## src/rtl/iccm_arbiter.sv

```systemverilog
// Two-port round-robin arbiter in front of a single-ported ICCM RAM.
// Grants are combinational; each granted access gets a response exactly one cycle later.
module iccm_arbiter #(
   parameter int AW = 12,
   parameter int DW = 32
) (
   input  logic            clock,
   input  logic            reset,
   input  logic            p0_req_i,
   input  logic            p0_we_i,
   input  logic [DW/8-1:0] p0_be_i,
   input  logic [AW-1:0]   p0_addr_i,
   input  logic [DW-1:0]   p0_wdata_i,
   output logic            p0_gnt_o,
   output logic            p0_rvalid_o,
   output logic [DW-1:0]   p0_rdata_o,
   output logic            p0_err_o,
   input  logic            p1_req_i,
   input  logic            p1_we_i,
   input  logic [DW/8-1:0] p1_be_i,
   input  logic [AW-1:0]   p1_addr_i,
   input  logic [DW-1:0]   p1_wdata_i,
   output logic            p1_gnt_o,
   output logic            p1_rvalid_o,
   output logic [DW-1:0]   p1_rdata_o,
   output logic            p1_err_o,
   input  logic            wr_lock_i,
   output logic            ram_en_o,
   output logic [DW/8-1:0] ram_we_o,
   output logic [AW-1:0]   ram_addr_o,
   output logic [DW-1:0]   ram_wdata_o,
   input  logic [DW-1:0]   ram_rdata_i
);
   localparam int BW = DW / 8;

   logic            prio_d, prio_q;
   logic            rsp_valid_d, rsp_valid_q;
   logic            rsp_port_d, rsp_port_q;
   logic            rsp_we_d, rsp_we_q;
   logic            rsp_err_d, rsp_err_q;
   logic            gnt0_s, gnt1_s;
   logic            sel_we_s;
   logic [BW-1:0]   sel_be_s;
   logic [AW-1:0]   sel_addr_s;
   logic [DW-1:0]   sel_wdata_s;

   // Grant selection: a lone requester wins, a tie goes to the port named by prio_q.
   always_comb begin
      gnt0_s = 1'b0;
      gnt1_s = 1'b0;
      if (reset) begin
         gnt0_s = 1'b0;
         gnt1_s = 1'b0;
      end else if (p0_req_i && p1_req_i) begin
         if (prio_q) begin
            gnt1_s = 1'b1;
         end else begin
            gnt0_s = 1'b1;
         end
      end else if (p0_req_i) begin
         gnt0_s = 1'b1;
      end else if (p1_req_i) begin
         gnt1_s = 1'b1;
      end else begin
         gnt0_s = 1'b0;
         gnt1_s = 1'b0;
      end
   end

   // Route the granted port's request onto the RAM bus; idle bus is all zero.
   always_comb begin
      sel_we_s    = 1'b0;
      sel_be_s    = {BW{1'b0}};
      sel_addr_s  = {AW{1'b0}};
      sel_wdata_s = {DW{1'b0}};
      case ({gnt1_s, gnt0_s})
         2'b01: begin
            sel_we_s    = p0_we_i;
            sel_be_s    = p0_be_i;
            sel_addr_s  = p0_addr_i;
            sel_wdata_s = p0_wdata_i;
         end
         2'b10: begin
            sel_we_s    = p1_we_i;
            sel_be_s    = p1_be_i;
            sel_addr_s  = p1_addr_i;
            sel_wdata_s = p1_wdata_i;
         end
         default: begin
            sel_we_s    = 1'b0;
            sel_be_s    = {BW{1'b0}};
            sel_addr_s  = {AW{1'b0}};
            sel_wdata_s = {DW{1'b0}};
         end
      endcase
   end

   assign p0_gnt_o    = gnt0_s;
   assign p1_gnt_o    = gnt1_s;
   assign ram_en_o    = gnt0_s | gnt1_s;
   assign ram_addr_o  = sel_addr_s;
   assign ram_wdata_o = sel_wdata_s;
   assign ram_we_o    = (sel_we_s && !wr_lock_i) ? sel_be_s : {BW{1'b0}};

   // Next-state: priority passes to the loser; grant info is captured for the response.
   always_comb begin
      prio_d      = prio_q;
      rsp_valid_d = gnt0_s | gnt1_s;
      rsp_port_d  = gnt1_s;
      rsp_we_d    = sel_we_s;
      rsp_err_d   = sel_we_s & wr_lock_i;
      if (gnt0_s) begin
         prio_d = 1'b1;
      end else if (gnt1_s) begin
         prio_d = 1'b0;
      end else begin
         prio_d = prio_q;
      end
   end

   // State registers with synchronous reset.
   always_ff @(posedge clock) begin
      if (reset) begin
         prio_q      <= 1'b0;
         rsp_valid_q <= 1'b0;
         rsp_port_q  <= 1'b0;
         rsp_we_q    <= 1'b0;
         rsp_err_q   <= 1'b0;
      end else begin
         prio_q      <= prio_d;
         rsp_valid_q <= rsp_valid_d;
         rsp_port_q  <= rsp_port_d;
         rsp_we_q    <= rsp_we_d;
         rsp_err_q   <= rsp_err_d;
      end
   end

   // Steer the response to its port; reset squashes a response still in flight.
   always_comb begin
      p0_rvalid_o = 1'b0;
      p1_rvalid_o = 1'b0;
      p0_err_o    = 1'b0;
      p1_err_o    = 1'b0;
      p0_rdata_o  = {DW{1'b0}};
      p1_rdata_o  = {DW{1'b0}};
      if (rsp_valid_q && !reset) begin
         if (rsp_port_q) begin
            p1_rvalid_o = 1'b1;
            p1_err_o    = rsp_err_q;
            p1_rdata_o  = rsp_we_q ? {DW{1'b0}} : ram_rdata_i;
         end else begin
            p0_rvalid_o = 1'b1;
            p0_err_o    = rsp_err_q;
            p0_rdata_o  = rsp_we_q ? {DW{1'b0}} : ram_rdata_i;
         end
      end else begin
         p0_rvalid_o = 1'b0;
         p1_rvalid_o = 1'b0;
      end
   end

endmodule
```

## config.mk

```make
export PLATFORM = asap7
export DESIGN_NAME = iccm_arbiter
export DESIGN_NICKNAME = d
export VERILOG_FILES = /design/src/rtl/iccm_arbiter.sv
export SDC_FILE = /design/constraint.sdc
export NUM_CORES = 1
export LEC_CHECK = 0
export ABC_CLOCK_PERIOD_IN_PS = 211
export BUFFER_PORTS_ARGS = -buffer_cell BUFx2_ASAP7_75t_R
export CELL_PAD_IN_SITES_DETAIL_PLACEMENT = 1
export CELL_PAD_IN_SITES_GLOBAL_PLACEMENT = 1
export CORE_MARGIN = 2.5
export CORE_UTILIZATION = 17
export CORNER = TC
export CTS_BUF_LIST = BUFx4_ASAP7_75t_R
export CTS_CLUSTER_DIAMETER = 5
export DETAILED_ROUTE_END_ITERATION = 8
export PLACE_DENSITY_LB_ADDON = 0.1
export RECOVER_POWER = 100
export SYNTH_ARGS = -nofsm -noshare
export SYNTH_HDL_FRONTEND = slang
export SYNTH_SLANG_ARGS = --single-unit
```

## constraint.sdc

```tcl
# times in ps, capacitances in fF
create_clock -name clock -period 211 [get_ports clock]
set_input_delay 10.55 -clock clock [delete_from_list [all_inputs] [get_ports clock]]
set_output_delay 10.55 -clock clock [all_outputs]
set_load 3 [all_outputs]
```

# == Yosys cells after proc, flatten, opt, wreduce, memory -nomap -nowiden ==
# Index checks and enable logic that the tools add are counted.
# totals
ff_bits,5
input_bits,135
elab_cells,44
# op_classes
bitwise_logic,2
n_eq_ne,2
reduce_logical,6
n_mux,29
# ops
op,n
32-bit 2-to-1 mux,5
32-bit one-hot mux with 2 select lines,1
12-bit one-hot mux with 2 select lines,1
1-bit 2-to-1 mux,19
4-bit one-hot mux with 2 select lines,1
4-bit 2-to-1 mux,1
1-bit logical AND,3
2-bit by 1-bit equality test with 1-bit output (second input constant),1
2-bit equality test (second input constant),1
1-bit zero test,2
1-bit one-hot mux with 2 select lines,1
2-bit nonzero test,1
1-bit AND,1
1-bit bitwise OR,1

# == Longest topological paths before layout ==
# Gate-level depths: netlist of run 1.
# depth
depth_word,8
mapped_depth,6
ltp_nobuf,4

# == Worst setup path before layout of run 1 ==
# OpenSTA, ideal clock, no wires.
# synth_path
kind,reg-to-output
startpoint,reg prio_q
endpoint,out ram_addr_o[10]
slack_ps,13.0
t_arrival_ps,187.5
path_stages_with_launch,6
cell_sequence,DFFHQNx1 -> NAND2x2 -> AND3x4 -> BUFx12f -> BUFx12f -> AO32x2
# synth_between
elab_chain_cells,5
elab_cells_between_ends,9
# synth_lines
element,line_no,text
from (decl),36,"logic prio_d, prio_q;"
from (signal assigned),130,prio_q <= prio_d;
1-bit 2-to-1 mux (*),55,if (prio_q) begin
1-bit 2-to-1 mux (*),54,end else if (p0_req_i && p1_req_i) begin
1-bit 2-to-1 mux (*),51,if (reset) begin
via p1_gnt_o,23,"output logic p1_gnt_o,"
2-bit equality test / 2-bit by 1-bit equality test with 1-bit output (equally long branches),76,"case ({gnt1_s, gnt0_s})"
12-bit one-hot mux with 2 select lines (*),76,
to (decl),30,"output logic [AW-1:0] ram_addr_o,"
# Mark *: on every way through the listed nets, which the timed path passes. The rest lies on a longest branch.

# == Worst setup path after layout of run 1 ==
# layout_path
startpoint,reg prio_q
endpoint,out ram_wdata_o[21]
# layout_between
elab_chain_cells,5
elab_cells_between_ends,9
# layout_lines
element,line_no,text
1-bit 2-to-1 mux,55,
1-bit 2-to-1 mux,54,
1-bit 2-to-1 mux,51,
2-bit equality test / 2-bit by 1-bit equality test with 1-bit output (equally long branches),76,
32-bit one-hot mux with 2 select lines (*),76,
to (decl),31,"output logic [DW-1:0] ram_wdata_o,"
# Every way passes the cells marked *; elsewhere a longest branch is shown, timed or not.

==> impl_results.md, run 1 <==
- Status: complete, but fails checks
- Failing checks: setup timing
- PwrDens: 6230 nW/um^2
- Slew headroom: 77.56%
- Worst R2R Start: prio_q$_SDFFE_PP0P_
- Worst-Margin Slew: 71.80 ps
- WP data arrival: 253 ps
- DR WL M4: 356 um
- CTS tree: built
- Die width: 15.25 um
- Worst setup endpoint: ram_wdata_o[21]
- Inserted Clock Buffers: 3
- Yosys warnings: 1
- Nets: 572
- DRC: 0
- ANT nets after route: 0
- Multi-input logic area: 14.08 um^2
- Initial DRC count: 76
- Synth cell types: 15
- Reg2Reg Setup Slack: 33 ps
- H-tree Lvls: 1
- Inserted Diodes: 0
- Setup Crit Path Kind: reg -> out
- Synthesized cell area: 17.85 um^2
- Slew Limit Fails: 0
- Hold WS: 1.815 ps
- Total power: 277.7 uW
- First-pass GRT wire length: 2.138 mm
- Area growth, synth to finish: 149.8%
- Buffers from clock root to sink, at most: 2
- Drt total wl: 1.611 mm
- # rows: 37
- Clock slew at reported path FFs: 11 ps
- Clock latency on the worst-skew pair: 45 ps
- Vias after detailed routing: 3355
- P_leak: 56.46 nW
- # Max-Cap Violations: 0
- Final Hold Vio Count: 0
- Post-synth top area share: 33.33%
- Worst vdd ir: 1785 uV
- CTS root buffer: BUFx4
- Synthesized Nets: 309
- Post-synthesis sequential element count: 5
- Total iterations of the first detailed-routing run: 4
- Vias/cell: 6.578
- M2 WL: 414 um
- Commonest non-fill, non-tap cells in the layout: BUFx2, BUFx3, AND3x1
- Worst flop-to-flop path endpoint: rsp_err_q$_SDFF_PP0_
- Vias in the first global route: 3225
- Total grt overflow: 0
- Worst slack at placement: -8.586 ps
- Min cycle time layout: 263.5 ps
- Critical path endpoint category: primary output
- Clock Skew: 0.6854 ps
- Startpoint types: register
- Register area: 1.473 um^2
- Gr usage total: 7.599%
- HPWL Detailed: 1.336 mm
- Syn avg cell area: 0.1026 um^2
- Most common cell after layout, fill and taps aside: BUFx2
- M3 wire len: 584 um
- Worst-path fanout max: 9
- Setup crit start: prio_q$_SDFFE_PP0P_
- Total core area: 102.0 um^2
- Layout cell share with drive strength beyond 1: 73.85%
- Cell taking the most area after synthesis: AND3x1
- Synth top area cells: AND3x1, AO32x1, BUFx2
- I/O pin cnt: 254
- Req. time, crit path: 200 ps
- Hold WC Path Type: in -> reg
- Final setup viols: 117
- Reg2Reg Depth: 4
- Period utilization: 124.9%
- Cell count after synthesis: 174
- Fill count: 791
- Sequential share of the synthesized area: 8.170%
- Final GP Congestion: 0.5962
- WL per Instance: 3.159 um
- Min setup slack post-route: -52.46 ps
- Die Span Y: 15.25 um
- Largest net degree at the start of global routing: 52
- # port buffers: 253
- Die area: 232.4 um^2
- Peak Freq: 3796 MHz
- Clk sinks: 5
- Unrepaired setup endpoints after global routing: true
- Initial Util: 17.50%
## state kept, by name, indices dropped and copies added, names as in the netlist
register,flops
rsp_valid_q,1
rsp_err_q,1
rsp_port_q,1
prio_q,1
rsp_we_q,1
## Yosys cell counts
library cell and instances:
DFFHQNx1 5, INVx1 6, AND2x2 8, BUFx3 2, AND3x1 68, AND3x4 1, BUFx12f 2, OA21x2 5
NAND2x2 1, INVx2 1, AO32x1 39, OA211x2 2, BUFx2 24, AO32x2 9, BUFx6f 1
## per-layer routing
| layer | vias to the layer above | GRT usage (%) | share of wire (%) |
|---|---|---|---|
| M5 | 0 | 7.030 | 16 |
| M6 | 0 | 0 | 0 |
| M3 | 356 | 11.78 | 36 |
| M7 | - | 0 | 0 |
| M1 | 1233 | - | - |
| M4 | 143 | 9.120 | 22 |
| M2 | 1623 | 10.82 | 26 |
## power breakdown
part | internal [mW] | switching, mW
clock network | 0.0335 | 0.0110
logic | 0.112 | 0.0900
registers | 0.0301 | 0.00136
## how the worst min path moves through the flow
| stage | depth (start not counted) | slack [ps] | end | startpoint |
|---|---|---|---|---|
| 3_5_place_dp | 2 | 37 | rsp_err_q$_SDFF_PP0_ | wr_lock_i |
| 5_1_grt | 3 | 5 | rsp_port_q$_SDFF_PP0_ | reset |
| 4_1_cts | 3 | 3 | rsp_port_q$_SDFF_PP0_ | reset |
| 2_1_floorplan | 1 | 13 | rsp_port_q$_SDFF_PP0_ | p1_req_i |
| 3_3_place_gp | 2 | 36 | rsp_err_q$_SDFF_PP0_ | wr_lock_i |
| 6_report | 3 | 2 | rsp_port_q$_SDFF_PP0_ | reset |
## layout make-up
class | count | share of cell area, %
clock buffer | 4 | 0.9159
multi-input combinational | 134 | 31.60
sequential | 5 | 3.304
tap | 74 | 4.841
inverter | 7 | 0.7524
timing repair buffer | 286 | 58.59
## worst max-delay path, cell delays in order (launching register included)
cell      delay (ps)
DFFHQNx1          65
NAND2x2           26
AND3x4            42
BUFx6f            25
AO32x1            26
BUFx3             22
## per-stage QoR
step                utilization, %  std cells  TNS [ps]  cell area [um^2]
floorplan                        -        174         0             17.85
global placement             36.89        486    -153.6             37.62
detailed placement           36.89        486    -242.3             37.62
CTS                          41.71        498     -3608             42.53
global route                 43.72        510     -5006             44.57
finish                       43.72        510     -4099             44.57
## cell families (layout without fill, tap and decap cells)
group / after synthesis / count (layout) / synth area share (%)
simple gates: 78 / 79 / 39.22
compound gates: 55 / 55 / 36.27
flops: 5 / 5 / 8.170
buf+inv: 36 / 297 / 16.34
## repair_timing
item                       in CTS  in global routing
hold buffers                    2                  0
gates resized for setup       152                 32
setup endpoints to repair     118                118
pin swaps                       9                 40
hold endpoints to repair        2                  0
cloned                          5                  8
setup buffers                   1                  4
(Power assumes the default switching activity.)
==> run 2, diff against run 1 <==
Settings changed: CTS_BUF_LIST BUFx4_ASAP7_75t_R to BUFx8_ASAP7_75t_R.
==> run 2 against run 1 <==
Net effect: via count is 0.95% lower; non-clock buffer count stayed put; first-iteration DRC count stayed put; maximum frequency is 1.2% higher; final area is 0.36% higher; utilization is 0.16 points higher; critical path type unchanged; die area stayed put; sequential power hardly changed; clock-buffer cell count is 1 lower; the flow still finishes with violations (setup timing).
==> impl_results.md, run 2 (synthesis results as in run 1) <==
- Status: complete, but fails checks
- Failing checks: setup timing
- # Max-Cap Violations: 0 (unchanged)
- Crit-path slowest cell: DFFHQNx1
- Worst flop-to-flop path endpoint: rsp_err_q$_SDFF_PP0_
- Worst slack at placement: -8.586 ps (unchanged)
- HP Start: p0_req_i
- Initial DRC count: 76 (unchanged)
- Worst-path fanout max: 9 (unchanged)
- Slew Limit Fails: 0 (unchanged)
- Peak Freq: 3841 MHz (+1.2%)
- Inserted Clock Buffers: 3 (unchanged)
- Total iterations of the first detailed-routing run: 4 (unchanged)
- # port buffers: 253 (unchanged)
- Clock Skew: 0.3536 ps (-0.3318 ps)
- Critical path endpoint category: primary output
- Placed cell count: 486 (unchanged)
- CTS root buffer: BUFx8
- Nets: 572 (unchanged)
- Clk sinks: 5 (unchanged)
- Vias in the first global route: 3255 (+0.93%)
- Critical path cell sequence: NAND2x2 -> AND3x4 -> BUFx6f -> AO32x1 -> BUFx3
- Largest net degree at the start of global routing: 52 (unchanged)
- Setup Crit Path Kind: reg -> out
- Delay of the slowest cell on the worst path: 64 ps (about the same)
- Min setup slack post-route: -49.32 ps (+3.140 ps)
- Fin cells: 510 (unchanged)
- Reg2Reg Depth: 4 (unchanged)
- # rows: 37 (unchanged)
- Die Span Y: 15.25 um (unchanged)
- Gr usage total: 7.628% (+0.030 points)
- Slew headroom: 77.53% (about the same)
- Die area: 232.4 um^2 (unchanged)
- Area growth, synth to finish: 150.7%
- Worst Hold Path Cells: 2 (-1)
- Period utilization: 123.4% (-1.5 points)
- I/O pin cnt: 254 (unchanged)
- Drt total wl: 1.600 mm (-0.68%)
- Worst path buffer plus inverter count: 2 (unchanged)
- Req. time, crit path: 200 ps (about the same)
- Worst-Margin Slew: 71.91 ps (+0.1107 ps)
- Unrepaired setup endpoints after global routing: true
- WP data arrival: 250 ps (-3 ps)
- Final GP Congestion: 0.5962 (unchanged)
- Clock latency on the worst-skew pair: 41 ps (-4 ps)
- Worst R2R Start: prio_q$_SDFFE_PP0P_
- Initial Util: 17.50% (unchanged)
- Commonest non-fill, non-tap cells in the layout: BUFx2, BUFx3, AND3x1
- ANT nets after route: 0 (unchanged)
- Clock slew at reported path FFs: 9 ps (-2 ps)
- Total grt overflow: 0 (unchanged)
- Startpoint types: register
- Final setup viols: 118 (+0.85%)
- Worst vdd ir: 2533 uV (+42%)
- Final Hold Vio Count: 0 (unchanged)
- WL per Instance: 3.137 um (-0.68%)
- Min cycle time layout: 260.3 ps (-3.140 ps)
- Most common cell after layout, fill and taps aside: BUFx2
- Total core area: 102.0 um^2 (unchanged)
- Reg2Reg Setup Slack: 32 ps (about the same)
- Vias after detailed routing: 3323 (-0.95%)
- PwrDens: 6577 nW/um^2 (+5.6%)
- DRC: 0 (unchanged)
- Die width: 15.25 um (unchanged)
- H-tree Lvls: 1 (unchanged)
- First-pass GRT wire length: 2.144 mm (+0.28%)
- Hold worst-path end: rsp_valid_q$_SDFF_PP0_
- CTS tree: built
- Vias/cell: 6.516 (-0.95%)
- Delay-heaviest family, CP: simple AND/OR/NAND/NOR gates
- Layout cell share with drive strength beyond 1: 73.39% (-0.46 points)
- Buffers from clock root to sink, at most: 2 (unchanged)
- P_leak: 56.77 nW (+0.56%)
- HPWL Detailed: 1.336 mm (unchanged)
- Hold WC Path Type: in -> reg
- Inserted Diodes: 0 (unchanged)
run 2: layer usage:
metal | up-vias | part of all wire [%] | GRT usage (%) | wire length [um]
M2 | 1611 | 26 | 10.70 | 412
M7 | - | 0 | 0 | 0
M3 | 339 | 36 | 11.91 | 573
M5 | 0 | 16 | 7.082 | 260
M1 | 1233 | - | - | -
M6 | 0 | 0 | 0 | 0
M4 | 140 | 22 | 9.206 | 355
run 2: power breakdown:
group          total (mW)  switching, mW  internal (mW)
Combinational       0.201         0.0897          0.111
Clock              0.0614         0.0128         0.0486
Sequential         0.0316        0.00136         0.0302
run 2: metrics by stage:
step                      area [um^2]  power, mW  TNS [ps]  hold slack (ps)  utilization [%]
final                           44.73     0.2942     -4338            3.175            43.87
after global routing            44.73     0.3053     -5219            3.746            43.87
after CTS                       42.82     0.2871     -3856            4.403            42.00
after detailed placement        37.62     0.2012    -242.3            37.02            36.89
after global placement          37.62     0.2007    -153.6            36.46            36.89
after floorplan                 17.85     0.1189         0            13.12                -
run 2: worst max-delay path by stage:
stage	start	to	slack, ps	depth (start not counted)
after floorplan	prio_q$_SDFFE_PP0P_	ram_addr_o[10]	13	5
after global placement	prio_q$_SDFFE_PP0P_	ram_addr_o[9]	-6	5
after detailed placement	prio_q$_SDFFE_PP0P_	ram_wdata_o[12]	-9	5
after CTS	prio_q$_SDFFE_PP0P_	ram_wdata_o[10]	-48	4
after global routing	prio_q$_SDFFE_PP0P_	ram_wdata_o[22]	-56	5
final	prio_q$_SDFFE_PP0P_	ram_wdata_o[23]	-49	5
run 2: what timing repair did:
| action | in CTS | in global routing |
|---|---|---|
| resized for setup | 153 | 31 |
| hold buffers | 1 | 0 |
| setup buffers | 3 | 3 |
| pin swaps | 11 | 42 |
| gates cloned | 5 | 8 |
| endpoints found under the setup margin | 117 | 118 |
| endpoints found under the hold margin | 1 | 0 |
run 2: cell type report:
type	count	area (um^2)
fillers	795	57.23
repair buffers	286	26.13
multi-input cells	134	14.08
well taps	74	2.158
flip-flops and latches	5	1.473
clock buffers	3	0.5249
inverters	7	0.3208
clock inverters	1	0.04374
run 2: worst reg2reg max path: cells and delay by family (launching register included):
family | cells | stage delay (ps)
simple gates | 3 | 78
flops | 1 | 64
compound gates | 1 | 26
